This design was run with a modified .lib file in place of the original IHP SG13G2 PDK's. Gate delays, capacitances and power were changed (see the excerpt below), so these are not the results of the original IHP SG13G2. The PDK's .lef, .gds and wire RC files are unchanged.

## src/rtl/jk_bank_driver.sv

```systemverilog
// Drives an external bank of JK flip-flops towards a desired value: computes
// the per-bit J/K pulse, waits for the bank to settle, verifies the readback
// and re-drives a bounded number of times before flagging an error.
module jk_bank_driver #(
  parameter int unsigned WIDTH     = 4,
  parameter int unsigned SETTLE    = 1,
  parameter int unsigned MAX_RETRY = 3
) (
  input  logic             clk,
  input  logic             rst,
  input  logic             req,
  input  logic [1:0]       op,
  input  logic [WIDTH-1:0] target,
  input  logic [WIDTH-1:0] q_fb,
  output logic [WIDTH-1:0] j,
  output logic [WIDTH-1:0] k,
  output logic             busy,
  output logic             ack,
  output logic             err,
  output logic [WIDTH-1:0] result
);

  localparam int unsigned SW = (SETTLE > 1) ? $clog2(SETTLE) : 1;
  localparam int unsigned RW = (MAX_RETRY > 0) ? $clog2(MAX_RETRY + 1) : 1;

  typedef enum logic [2:0] {StIdle, StDrive, StSettle, StCheck, StDone} state_e;

  state_e           state_q, state_d;
  logic [WIDTH-1:0] desired_q, desired_d;
  logic [RW-1:0]    retry_q, retry_d;
  logic [SW-1:0]    cnt_q, cnt_d;
  logic [WIDTH-1:0] j_q, j_d, k_q, k_d, result_q, result_d;
  logic             busy_q, busy_d, ack_q, ack_d, err_q, err_d;
  logic [WIDTH-1:0] want;

  // Desired value for a newly requested op, derived from the current bank state.
  always_comb begin
    want = '0;
    case (op)
      2'b00:   want = target;
      2'b01:   want = q_fb + 1'b1;  // wraps silently
      2'b10:   want = '0;
      default: want = ~q_fb;
    endcase
  end

  // Next-state and registered-output logic. Only the op's desired value is
  // kept; the op code itself is not needed after acceptance.
  always_comb begin
    state_d   = state_q;
    desired_d = desired_q;
    retry_d   = retry_q;
    cnt_d     = cnt_q;
    j_d       = '0;
    k_d       = '0;
    busy_d    = busy_q;
    ack_d     = 1'b0;
    err_d     = err_q;
    result_d  = result_q;
    case (state_q)
      StIdle: begin
        if (req) begin
          desired_d = want;
          // J sets 0->1 bits, K clears 1->0 bits; never both on one bit.
          j_d       = ~q_fb & want;
          k_d       = q_fb & ~want;
          retry_d   = '0;
          err_d     = 1'b0;
          busy_d    = 1'b1;
          state_d   = StDrive;
        end
      end
      StDrive: begin
        cnt_d   = '0;
        state_d = (SETTLE == 0) ? StCheck : StSettle;
      end
      StSettle: begin
        if (cnt_q == SW'(SETTLE - 1)) begin
          state_d = StCheck;
        end else begin
          cnt_d = cnt_q + 1'b1;
        end
      end
      StCheck: begin
        if (q_fb == desired_q) begin
          ack_d    = 1'b1;
          result_d = q_fb;
          state_d  = StDone;
        end else if (retry_q == RW'(MAX_RETRY)) begin
          ack_d    = 1'b1;
          err_d    = 1'b1;
          result_d = q_fb;
          state_d  = StDone;
        end else begin
          retry_d = retry_q + 1'b1;
          j_d     = ~q_fb & desired_q;
          k_d     = q_fb & ~desired_q;
          state_d = StDrive;
        end
      end
      StDone: begin
        busy_d  = 1'b0;
        state_d = StIdle;
      end
      default: begin
        busy_d  = 1'b0;
        state_d = StIdle;
      end
    endcase
  end

  // State and output registers; reset clears outputs without waiting for a clock.
  always_ff @(posedge clk or posedge rst) begin
    if (rst) begin
      state_q   <= StIdle;
      desired_q <= '0;
      retry_q   <= '0;
      cnt_q     <= '0;
      j_q       <= '0;
      k_q       <= '0;
      busy_q    <= 1'b0;
      ack_q     <= 1'b0;
      err_q     <= 1'b0;
      result_q  <= '0;
    end else begin
      state_q   <= state_d;
      desired_q <= desired_d;
      retry_q   <= retry_d;
      cnt_q     <= cnt_d;
      j_q       <= j_d;
      k_q       <= k_d;
      busy_q    <= busy_d;
      ack_q     <= ack_d;
      err_q     <= err_d;
      result_q  <= result_d;
    end
  end

  assign j      = j_q;
  assign k      = k_q;
  assign busy   = busy_q;
  assign ack    = ack_q;
  assign err    = err_q;
  assign result = result_q;

endmodule

```

## config.mk

```make
export PLATFORM = ihp-sg13g2
export DESIGN_NAME = jk_bank_driver
export DESIGN_NICKNAME = d
export VERILOG_FILES = /design/src/rtl/jk_bank_driver.sv
export SDC_FILE = /design/constraint.sdc
export NUM_CORES = 1
export LEC_CHECK = 0
export BUFFER_PORTS_ARGS = -buffer_cell sg13g2_buf_2
export CORE_ASPECT_RATIO = 0.9
export CORE_MARGIN = 25
export CORE_UTILIZATION = 40
export DETAILED_ROUTE_END_ITERATION = 7
export GPL_TIMING_DRIVEN = 0
export LIB_FILES = /design/modified/sg13g2_stdcell_typ_1p20V_25C.lib
export PLACE_DENSITY = 0.68
export SYNTH_ARGS = -nofsm -noshare
export SYNTH_HDL_FRONTEND = slang
export SYNTH_SLANG_ARGS = --single-unit
```

## constraint.sdc

```tcl
create_clock -name clk -period 1.2 [get_ports clk]
set_input_delay 0.18 -clock clk [delete_from_list [all_inputs] [get_ports clk]]
set_output_delay 0.18 -clock clk [all_outputs]
set_load 0.02 [all_outputs]
```

## ihp-sg13g2_excerpts/config.mk

```make
# Excerpt of ihp-sg13g2/config.mk
# A value set with ?= is a default, which the design's own settings replace.
export DONT_USE_CELLS += \
sg13g2_lgcp_1 \
sg13g2_sighold \
sg13g2_slgcp_1 \
sg13g2_dfrbp_2
export IO_PLACER_V ?= Metal2
export IO_PLACER_H ?= Metal3
export CORE_MARGIN ?= 17.5
export PLACE_DENSITY ?= 0.65
export MIN_ROUTING_LAYER    ?= Metal2
export MAX_ROUTING_LAYER    ?= Metal5
```

## ihp-sg13g2_excerpts/tech.lef

```lef
# Excerpt of ihp-sg13g2/lef/sg13g2_tech.lef
LAYER Metal2
  TYPE ROUTING ;
  DIRECTION VERTICAL ;
  PITCH 0.48 ;
  WIDTH 0.20 ;
END Metal2
LAYER Metal3
  TYPE ROUTING ;
  DIRECTION HORIZONTAL ;
  PITCH 0.42 ;
  WIDTH 0.20 ;
END Metal3
LAYER Metal4
  TYPE ROUTING ;
  DIRECTION VERTICAL ;
  PITCH 0.48 ;
  WIDTH 0.20 ;
END Metal4
LAYER Metal5
  TYPE ROUTING ;
  DIRECTION HORIZONTAL ;
  PITCH 0.42 ;
  WIDTH 0.20 ;
END Metal5
# Excerpt of ihp-sg13g2/lef/sg13g2_stdcell.lef
SITE CoreSite
  CLASS CORE ;
  SIZE 0.48 BY 3.78 ;
END CoreSite
```

## ihp-sg13g2_excerpts/setRC.tcl

```tcl
# Excerpt of ihp-sg13g2/setRC.tcl
# Resistance in kohm and capacitance in pF, per um of wire. Final timing uses extracted values instead.
set_layer_rc -layer Metal2 -resistance 2.53519E-03 -capacitance 1.69121E-04
set_layer_rc -layer Metal3 -resistance 1.54329E-03 -capacitance 1.82832E-04
set_layer_rc -layer Metal4 -resistance 6.31424E-04 -capacitance 1.66454E-04
set_layer_rc -layer Metal5 -resistance 6.84051E-04 -capacitance 8.57431E-05
set_wire_rc -signal -resistance 2.07259E-03 -capacitance 1.73072E-04
set_wire_rc -clock -resistance 2.48603E-03 -capacitance 1.44812E-04
```

## ihp-sg13g2_excerpts/modified/cells.lib

```liberty
/* modified .lib (not the original values) */
/* An excerpt, not the whole library; the values are the modified ones that the flow read. Cells:
   for some kinds of gate, the type with the most total area after synthesis. It also covers part of
   the worst setup path after layout. Some of that path's arcs have their delay table, with only the
   index points near the path's slews and loads. Of an arc's conditions, only those that set its
   delay on the path are kept. The other tables are samples, cut to their first index points. Other
   cells, attributes and tables are omitted. */
/* /design/modified/sg13g2_stdcell_typ_1p20V_25C.lib (modified) */
library (sg13g2_stdcell_typ_1p20V_25C) {
  delay_model : table_lookup;
  capacitive_load_unit (1,pf);
  leakage_power_unit : "1pW";
  time_unit : "1ns";
  voltage_unit : "1V";
  input_threshold_pct_fall : 50;
  input_threshold_pct_rise : 50;
  nom_voltage : 1.2;
  output_threshold_pct_fall : 50;
  output_threshold_pct_rise : 50;
  slew_lower_threshold_pct_fall : 20;
  slew_lower_threshold_pct_rise : 20;
  slew_upper_threshold_pct_fall : 80;
  slew_upper_threshold_pct_rise : 80;
  power_lut_template (POWER_7x7ds1) {
    variable_1 : input_transition_time;
    variable_2 : total_output_net_capacitance;
  }
  lu_table_template (TIMING_DELAY_7x7ds1) {
    variable_1 : input_net_transition;
    variable_2 : total_output_net_capacitance;
  }
  power_lut_template (passive_POWER_7x1ds1) {
    variable_1 : input_transition_time;
  }
  cell (sg13g2_a21oi_1) {
    area : 9.072;
    cell_leakage_power : 242.691;
    pin (Y) {
      direction : "output";
      function : "!((A1*A2)+B1)";
    }
    pin (A1) {
      direction : "input";
      capacitance : 0.00247141;
      rise_capacitance : 0.00244845;
      fall_capacitance : 0.00249437;
    }
    pin (A2) {
      direction : "input";
      capacitance : 0.00250058;
      rise_capacitance : 0.00253857;
      fall_capacitance : 0.00246259;
    }
    pin (B1) {
      direction : "input";
      capacitance : 0.0023602;
      rise_capacitance : 0.00241802;
      fall_capacitance : 0.00230239;
    }
  }
  cell (sg13g2_a21oi_2) {
    area : 14.5152;
    pin (Y) {
      direction : "output";
      function : "!((A1*A2)+B1)";
      timing () {
        related_pin : "A2";
        timing_sense : negative_unate;
        timing_type : combinational;
        cell_rise (TIMING_DELAY_7x7ds1) {
          index_1 ("0.0186, 0.0966, 0.174");
          index_2 ("0.001, 0.0468, 0.078");
          values ( \
            "0.0464058, 0.169008, 0.251208", \
            "0.0714792, 0.199159, 0.281475", \
            "0.0860269, 0.224489, 0.307646" \
          );
        }
      }
    }
    pin (A1) {
      direction : "input";
      capacitance : 0.00476669;
      rise_capacitance : 0.00472165;
      fall_capacitance : 0.00481173;
    }
    pin (A2) {
      direction : "input";
      capacitance : 0.00498583;
      rise_capacitance : 0.00506052;
      fall_capacitance : 0.00491114;
    }
    pin (B1) {
      direction : "input";
      capacitance : 0.00462489;
      rise_capacitance : 0.00474095;
      fall_capacitance : 0.00450882;
    }
  }
  cell (sg13g2_and2_1) {
    area : 9.072;
    cell_leakage_power : 214.672;
    pin (X) {
      direction : "output";
      function : "(A*B)";
      timing () {
        related_pin : "A";
        timing_sense : positive_unate;
        timing_type : combinational;
        cell_rise (TIMING_DELAY_7x7ds1) {
          index_1 ("0.0186, 0.0966, 0.174");
          index_2 ("0.001, 0.0234");
          values ( \
            "0.0828719, 0.168853", \
            "0.123109, 0.210306", \
            "0.149514, 0.237744" \
          );
        }
      }
    }
    pin (A) {
      direction : "input";
      capacitance : 0.00259341;
      rise_capacitance : 0.00259526;
      fall_capacitance : 0.00259155;
    }
    pin (B) {
      direction : "input";
      capacitance : 0.00258684;
      rise_capacitance : 0.00264129;
      fall_capacitance : 0.00253239;
    }
  }
  cell (sg13g2_buf_1) {
    area : 7.2576;
    pin (X) {
      direction : "output";
      function : "A";
      timing () {
        related_pin : "A";
        timing_sense : positive_unate;
        timing_type : combinational;
        cell_rise (TIMING_DELAY_7x7ds1) {
          index_1 ("0.0186, 0.0966");
          index_2 ("0.0234, 0.039");
          values ( \
            "0.148756, 0.204969", \
            "0.192504, 0.248809" \
          );
        }
      }
    }
    pin (A) {
      direction : "input";
      capacitance : 0.00210495;
      rise_capacitance : 0.00213224;
      fall_capacitance : 0.00207767;
    }
  }
  cell (sg13g2_buf_4) {
    area : 14.5152;
    pin (X) {
      direction : "output";
      function : "A";
      timing () {
        related_pin : "A";
        timing_sense : positive_unate;
        timing_type : combinational;
        cell_fall (TIMING_DELAY_7x7ds1) {
          index_1 ("0.0186, 0.0966, 0.174, 0.3294");
          index_2 ("0.001, 0.0936");
          values ( \
            "0.0805535, 0.163373", \
            "0.1288, 0.212921", \
            "0.160637, 0.247449", \
            "0.205941, 0.299001" \
          );
        }
      }
    }
    pin (A) {
      direction : "input";
      capacitance : 0.003443;
      rise_capacitance : 0.00358906;
      fall_capacitance : 0.00329695;
    }
  }
  cell (sg13g2_buf_8) {
    area : 23.5872;
    cell_leakage_power : 942.058;
    pin (X) {
      direction : "output";
      function : "A";
      timing () {
        related_pin : "A";
        timing_sense : positive_unate;
        timing_type : combinational;
        cell_rise (TIMING_DELAY_7x7ds1) {
          index_1 ("0.0186, 0.0966, 0.174");
          index_2 ("0.001, 0.1872");
          values ( \
            "0.0720728, 0.166037", \
            "0.120845, 0.216327", \
            "0.152576, 0.25059" \
          );
        }
      }
    }
    pin (A) {
      direction : "input";
      capacitance : 0.00796618;
      rise_capacitance : 0.00809923;
      fall_capacitance : 0.00783313;
    }
  }
  cell (sg13g2_dfrbpq_1) {
    area : 48.9888;
    cell_leakage_power : 1072.08;
    pin (Q) {
      direction : "output";
      function : "IQ";
      timing () {
        related_pin : "CLK";
        timing_sense : non_unate;
        timing_type : rising_edge;
        cell_rise (TIMING_DELAY_7x7ds1) {
          index_1 ("0.0186, 0.0966");
          index_2 ("0.001, 0.0234, 0.039");
          values ( \
            "0.12036, 0.170598, 0.203951", \
            "0.14929, 0.199971, 0.233413" \
          );
        }
      }
    }
    pin (CLK) {
      direction : "input";
      capacitance : 0.00243732;
      rise_capacitance : 0.00261303;
      fall_capacitance : 0.00223232;
      internal_power () {
        rise_power (passive_POWER_7x1ds1) {
          index_1 ("0.0186, 0.0966, 0.174");
          values ( \
            "0.00718042, 0.00692933, 0.00694648" \
          );
        }
      }
    }
    pin (D) {
      direction : "input";
      capacitance : 0.00124927;
      rise_capacitance : 0.00124039;
      fall_capacitance : 0.00125815;
    }
    pin (RESET_B) {
      direction : "input";
      capacitance : 0.00447626;
      rise_capacitance : 0.004485;
      fall_capacitance : 0.00446897;
    }
    ff (IQ,IQN) {
      clear : "RESET_B'";
      clocked_on : "CLK";
      next_state : "D";
    }
  }
  cell (sg13g2_inv_1) {
    area : 5.4432;
    cell_leakage_power : 83.7943;
    pin (Y) {
      direction : "output";
      function : "!(A)";
      timing () {
        related_pin : "A";
        timing_sense : negative_unate;
        timing_type : combinational;
        cell_rise (TIMING_DELAY_7x7ds1) {
          index_1 ("0.0186, 0.0966, 0.174");
          index_2 ("0.001, 0.0234");
          values ( \
            "0.0166574, 0.0687665", \
            "0.0322651, 0.103177", \
            "0.040062, 0.130434" \
          );
        }
      }
    }
    pin (A) {
      direction : "input";
      capacitance : 0.00266673;
      rise_capacitance : 0.00271486;
      fall_capacitance : 0.00261861;
    }
  }
  cell (sg13g2_mux2_1) {
    area : 18.144;
    cell_leakage_power : 502.532;
    pin (X) {
      direction : "output";
      function : "(!S*A0)+(S*A1)";
      timing () {
        related_pin : "S";
        timing_sense : negative_unate;
        timing_type : combinational;
        when : "(A0 * !A1)";
        cell_fall (TIMING_DELAY_7x7ds1) {
          index_1 ("0.0966, 0.174");
          index_2 ("0.001, 0.0234, 0.039");
          values ( \
            "0.153073, 0.211817, 0.244079", \
            "0.172007, 0.230646, 0.26304" \
          );
        }
      }
      internal_power () {
        related_pin : "S";
        rise_power (POWER_7x7ds1) {
          index_1 ("0.0186, 0.0966, 0.174");
          index_2 ("0.001, 0.0234");
          values ( \
            "0.00644451, 0.00671473", \
            "0.00637966, 0.00663618", \
            "0.0063575, 0.00656376" \
          );
        }
      }
    }
    pin (A0) {
      direction : "input";
      capacitance : 0.00291958;
      rise_capacitance : 0.00296416;
      fall_capacitance : 0.00287498;
    }
    pin (A1) {
      direction : "input";
      capacitance : 0.00302884;
      rise_capacitance : 0.00307325;
      fall_capacitance : 0.00298444;
    }
    pin (S) {
      direction : "input";
      capacitance : 0.00530283;
      rise_capacitance : 0.00535142;
      fall_capacitance : 0.00525423;
    }
  }
  cell (sg13g2_nand2_1) {
    area : 7.2576;
    cell_leakage_power : 160.054;
    pin (Y) {
      direction : "output";
      function : "!(A*B)";
    }
    pin (A) {
      direction : "input";
      capacitance : 0.00222217;
      rise_capacitance : 0.00225428;
      fall_capacitance : 0.00219005;
    }
    pin (B) {
      direction : "input";
      capacitance : 0.00229315;
      rise_capacitance : 0.00238394;
      fall_capacitance : 0.00220235;
    }
  }
  cell (sg13g2_nand4_1) {
    area : 10.8864;
    pin (Y) {
      direction : "output";
      function : "!(A*B*C*D)";
      timing () {
        related_pin : "C";
        timing_sense : negative_unate;
        timing_type : combinational;
        cell_fall (TIMING_DELAY_7x7ds1) {
          index_1 ("0.0186, 0.0966");
          index_2 ("0.001, 0.0234, 0.039");
          values ( \
            "0.115617, 0.375386, 0.554247", \
            "0.153066, 0.419169, 0.598638" \
          );
        }
      }
    }
    pin (A) {
      direction : "input";
      capacitance : 0.00221069;
      rise_capacitance : 0.0022349;
      fall_capacitance : 0.00218648;
    }
    pin (B) {
      direction : "input";
      capacitance : 0.00231796;
      rise_capacitance : 0.00239237;
      fall_capacitance : 0.00224354;
    }
    pin (C) {
      direction : "input";
      capacitance : 0.00233238;
      rise_capacitance : 0.00241658;
      fall_capacitance : 0.00224818;
    }
    pin (D) {
      direction : "input";
      capacitance : 0.00230949;
      rise_capacitance : 0.00240338;
      fall_capacitance : 0.00221561;
    }
  }
  cell (sg13g2_nor2b_1) {
    area : 9.072;
    cell_leakage_power : 170.638;
    pin (Y) {
      direction : "output";
      function : "!(A+!B_N)";
      timing () {
        related_pin : "A";
        timing_sense : negative_unate;
        timing_type : combinational;
        cell_rise (TIMING_DELAY_7x7ds1) {
          index_1 ("0.0186, 0.0966, 0.174");
          index_2 ("0.001, 0.0234");
          values ( \
            "0.0377945, 0.179854", \
            "0.0623319, 0.217595", \
            "0.0755594, 0.253378" \
          );
        }
      }
    }
    pin (A) {
      direction : "input";
      capacitance : 0.00248496;
      rise_capacitance : 0.00254777;
      fall_capacitance : 0.00242214;
    }
    pin (B_N) {
      direction : "input";
      capacitance : 0.00192604;
      rise_capacitance : 0.00195171;
      fall_capacitance : 0.00190038;
    }
  }
  cell (sg13g2_o21ai_1) {
    area : 9.072;
    cell_leakage_power : 154.501;
    pin (Y) {
      direction : "output";
      function : "!((A1+A2)*B1)";
      timing () {
        related_pin : "A1";
        timing_sense : negative_unate;
        timing_type : combinational;
        cell_rise (TIMING_DELAY_7x7ds1) {
          index_1 ("0.0186, 0.0966");
          index_2 ("0.001, 0.0234, 0.039");
          values ( \
            "0.0802098, 0.268352, 0.397181", \
            "0.114418, 0.307238, 0.436406" \
          );
        }
      }
      internal_power () {
        related_pin : "B1";
        rise_power (POWER_7x7ds1) {
          index_1 ("0.0186, 0.0966");
          index_2 ("0.001, 0.0234, 0.039");
          values ( \
            "0.00170888, 0.00222709, 0.0022194", \
            "0.00155412, 0.00198893, 0.00202825" \
          );
        }
      }
    }
    pin (A1) {
      direction : "input";
      capacitance : 0.00354013;
      rise_capacitance : 0.00363739;
      fall_capacitance : 0.00344287;
    }
    pin (A2) {
      direction : "input";
      capacitance : 0.00350763;
      rise_capacitance : 0.00370392;
      fall_capacitance : 0.00331134;
    }
    pin (B1) {
      direction : "input";
      capacitance : 0.00337011;
      rise_capacitance : 0.0034646;
      fall_capacitance : 0.00327562;
    }
  }
  cell (sg13g2_or2_1) {
    area : 9.072;
    cell_leakage_power : 270.003;
    pin (X) {
      direction : "output";
      function : "(A+B)";
      timing () {
        related_pin : "A";
        timing_sense : positive_unate;
        timing_type : combinational;
        cell_rise (TIMING_DELAY_7x7ds1) {
          index_1 ("0.0186, 0.0966, 0.174");
          index_2 ("0.001, 0.0234, 0.039");
          values ( \
            "0.05073, 0.110107, 0.149197", \
            "0.0841774, 0.144025, 0.183163", \
            "0.105747, 0.166378, 0.205478" \
          );
        }
      }
    }
    pin (A) {
      direction : "input";
      capacitance : 0.00209844;
      rise_capacitance : 0.00209041;
      fall_capacitance : 0.00210646;
    }
    pin (B) {
      direction : "input";
      capacitance : 0.00195255;
      rise_capacitance : 0.00199662;
      fall_capacitance : 0.00190848;
    }
  }
  cell (sg13g2_xnor2_1) {
    area : 14.5152;
    cell_leakage_power : 315.523;
    pin (Y) {
      direction : "output";
      function : "!(A^B)";
      timing () {
        related_pin : "A";
        timing_sense : positive_unate;
        timing_type : combinational;
        when : "B";
        cell_rise (TIMING_DELAY_7x7ds1) {
          index_1 ("0.174, 0.3294");
          index_2 ("0.001, 0.0234");
          values ( \
            "0.120101, 0.187372", \
            "0.149509, 0.218906" \
          );
        }
      }
    }
    pin (A) {
      direction : "input";
      capacitance : 0.00404769;
      rise_capacitance : 0.00407159;
      fall_capacitance : 0.00402379;
    }
    pin (B) {
      direction : "input";
      capacitance : 0.00366358;
      rise_capacitance : 0.00367892;
      fall_capacitance : 0.00364825;
    }
  }
}
```

Results with the modified .lib:
=== Cells and area after synthesis, for the excerpt's cell types ===
{| class="wikitable"
|+ Cells by type
! cell !! count !! total area (um^2)
|-
| dfrbpq_1 || 24 || 1175.7
|-
| o21ai_1 || 16 || 145.2
|-
| mux2_1 || 5 || 90.7
|-
| nand2_1 || 12 || 87.1
|-
| xnor2_1 || 6 || 87.1
|-
| a21oi_1 || 8 || 72.6
|-
| nor2b_1 || 6 || 54.4
|-
| inv_1 || 9 || 49.0
|-
| buf_8 || 2 || 47.2
|-
| buf_4 || 2 || 29.0
|-
| and2_1 || 3 || 27.2
|-
| or2_1 || 2 || 18.1
|-
| a21oi_2 || 1 || 14.5
|-
| nand4_1 || 1 || 10.9
|-
| buf_1 || 1 || 7.3
|-
| types not in the excerpt (10) || 28 || 306.4
|-
| all cells || 126 || 2222.5
|}

=== Worst setup path after layout, arc by arc ===
Extracted parasitics: loads include the wires, and delays are computed at the effective capacitance, not at the whole load.

* Path kind: input to register
* Arrival at the input port: 0.1800 ns

{| class="wikitable"
|+ Arcs
! cell !! arc !! transitions !! input wire delay (ns) !! slew at the input (ns) !! load capacitance (pF) !! arc delay (ns) !! arrival at the output (ns)
|-
| buf_8 || A -> X || rise -> rise || 0.0001 || 0.0002 || 0.0132 || 0.0667 || 0.2468
|-
| buf_1 || A -> X || rise -> rise || 0.0001 || 0.0247 || 0.0373 || 0.2019 || 0.4488
|-
| xnor2_1 || A -> Y || rise -> rise || 0.0005 || 0.2029 || 0.0031 || 0.1318 || 0.5811
|-
| nand4_1 || C -> Y || rise -> fall || 0.0000 || 0.0713 || 0.0056 || 0.1950 || 0.7761
|-
| buf_4 || A -> X || fall -> fall || 0.0000 || 0.1486 || 0.0267 || 0.1739 || 0.9500
|-
| a21oi_2 || A2 -> Y || fall -> rise || 0.0002 || 0.0493 || 0.0333 || 0.1438 || 1.0941
|-
| mux2_1 || S -> X || rise -> fall || 0.0005 || 0.1577 || 0.0030 || 0.1732 || 1.2679
|}

* Data arrival time: 1.2679 ns
* Required time: 1.3610 ns
* Slack: 0.0931 ns

Results with the modified .lib:
==> impl_metrics.ini <==
[timing]
drv_slew = 0
setup_viol = 0
hold_viol = 0
fin_skew_ns = 0.007992
min_period_ns = 1.107
setup-tns-final_ns = 0
post-route-period-util_pct = 92.24
tightest_slew_ns = 0.3779
fmax_mhz = 903.4
drv_fanout = 0
relSlewSlack_pct = 84.93
rsz0062_at_grt = false

[hold_path]
hold_path.class = input pin to flip-flop
hp-start = q_fb[0]
hold_depth = 2
hold_end = k[0]$_DFF_PP0_

[setup_path]
crit_fanout = 8
critical_path_class = input pin to flip-flop
regToRegEndpoint = j[1]$_DFF_PP0_
r2r-start = state_q[2]$_DFFE_PP0P_
worstRegToRegCells = 6
startpoint_type = input pin
rrSetupSlack_ns = 0.14
cp.arrival_ns = 1.27
required_ns = 1.36
end_kind = flip-flop

[route]
routedWlPerCell_um = 26.89
wl_metal4_um = 150
viasPerCell = 6.319
drt_iter0_markers = 82
wl_metal2_um = 2292
drt_wl_total_um = 4383
drtAntennaViolNets = 0
dr_wl_metal3_um = 1940
drcViolationCount = 0
dr.pass1.iters = 4
via_count = 1030

[synth]
seq_area_frac_synth_pct = 52.90
synthesis.area_um2 = 2223
ys_types = 25
synthFlopType = dfrbpq_1
netlist.area_leader.share_pct = 52.90
postSynthAreaPerCell_um2 = 17.64
syn_nets = 139
synth_top_area_cell = dfrbpq_1
synth-seq-cells = 24
yosys_warnings = 1
syn-instance-count = 126
synthTopCellsByArea = dfrbpq_1 53%, o21ai_1 6.5%, mux2_1 4.1%

[global_route]
use_metal4_pct = 0
grt_antenna_before_repair = 0
grt_overflow = 0
gr-usage-metal3_pct = 6.404
busiest_layer = Metal2
grt_pass1_wl_um = 7027
use_metal2_pct = 10.89
grt_max_degree = 9
grt.total_usage_pct = 4.196
grt_pass1_vias = 1078

[finish]
fin_cells = 163
area_delta_synth_final_pct = 16.00
design_area_um2 = 2578
nets = 178
fillers = 302
diodes = 0
layout-drive-gt1-share_pct = 23.31

[clocking]
ctsHoldBuffers = 0
numCtsBuffers = 5
clock-sinks = 24
clk_latency_ns = 0.25
htreeDepth = 2
cts_tree = built
cts_buffer_depth = 2
clock-root-buffer = buf_4
clk_pin_slew_ns = 0.06

[pwr]
powerDensity_nw_per_um2 = 822.5
total_power_uw = 2121
irDropWorstVdd_uv = 3205
total_leakage_power_uw = 0.2675

[floorplan]
start_util_pct = 42.01
die_y_um = 120.7
die_x_um = 128.6
tap_cells = 0
rows = 18
core-area_um2 = 5291
dieArea_um2 = 15520
ioPinCount = 28

[place]
place_inst = 157
io_buffers = 24
place.gp.congestion = 0.5533
dpl.hpwl_um = 3476
dpl_cell_area_um2 = 2491

[job]
maxCapViolCount = 0

[run_status]
outcome = finished clean
cells by family after synthesis:
family,count (synthesis),share of synthesized area [%]
AO/OA/AOI/OAI,35,15.83
buffers and inverters,15,6.368
AND/OR/NAND/NOR,38,14.94
XOR/XNOR,9,5.878
multiplexers,5,4.082
flip-flops,24,52.90
cells in the mapped netlist, types with 2 or more instances:
library cell,n
or2_1,2
a21o_1,4
buf_8,2
dfrbpq_1,24
o21ai_1,16
mux2_1,5
xor2_1,3
a21oi_1,8
a22oi_1,5
inv_1,9
buf_4,2
xnor2_1,6
nor2b_1,6
and2_1,3
nand2_1,12
nand3_1,2
nor2_1,7
nand2b_1,2
nand3b_1,2
placed cells by master, fill, tap and decap left out:
master,n
a21o_1,4
a21oi_1,8
a21oi_2,1
a221oi_1,1
a22oi_1,5
and2_1,3
buf_1,8
buf_2,26
buf_4,7
buf_8,2
dfrbpq_1,24
inv_1,9
mux2_1,5
nand2_1,12
nand2b_1,1
nand2b_2,1
nand3_1,2
nand3b_1,2
nand4_1,1
nor2_1,7
nor2b_1,6
nor4_2,1
o21ai_1,16
or2_1,2
xnor2_1,6
xor2_1,3
routing by layer:
layer | up-vias | share of wire (%)
Metal3 | 30 | 44
Metal4 | 0 | 3.4
Metal1 | 521 | -
Metal5 | - | 0
Metal2 | 479 | 52
sequential cells by signal (all words and copies together), names as in the netlist:
register,flops
desired_q,4
j,4
k,4
result,4
state_q,3
retry_q,2
ack,1
busy,1
err,1
worst max-delay path, stage by stage:
cell and delay, ns:
buf_8 0.07, buf_1 0.20, xnor2_1 0.13, nand4_1 0.20
buf_4 0.17, a21oi_2 0.14, mux2_1 0.17
area by class of cell:
type,instances,area (um^2),share of cell area (%)
buffer,6,92.53,3.589
sequential,24,1176,45.60
inverter,9,48.99,1.900
timing repair buffer,32,277.6,10.77
clock buffer,5,72.58,2.815
multi-input combinational,87,910.8,35.33
stage by stage:
step	setup slack, ns	utilization, %	hold WS [ns]
after detailed placement	-0.1734	47.09	0.2344
after global routing	0.002072	48.73	0.08373
after global placement	0.03223	46.12	0.2245
after CTS	0.001294	48.46	0.09476
after floorplan	0.1899	-	0.2149
final	0.09309	48.73	0.1019
how the worst max path moves through the flow:
| stage | from | end |
|---|---|---|
| 2_1_floorplan | q_fb[1] | result[0]$_DFFE_PP0P_ |
| 3_3_place_gp | q_fb[3] | result[3]$_DFFE_PP0P_ |
| 3_5_place_dp | q_fb[0] | result[3]$_DFFE_PP0P_ |
| 4_1_cts | state_q[2]$_DFFE_PP0P_ | j[1]$_DFF_PP0_ |
| 5_1_grt | state_q[1]$_DFFE_PP0P_ | k[1]$_DFF_PP0_ |
| 6_report | q_fb[0] | result[3]$_DFFE_PP0P_ |
power by group:
group / switching, uW / internal, uW
combinational: 419 / 322
sequential: 117 / 976
clock: 161 / 126
total: 697 / 1420
timing repair:
| item | 4_1_cts | 5_1_grt |
|---|---|---|
| gates resized for setup | 0 | 2 |
| setup endpoints to repair | 0 | 9 |
| setup buffers | 0 | 1 |
No activity file was read; power rests on OpenSTA's default activity.
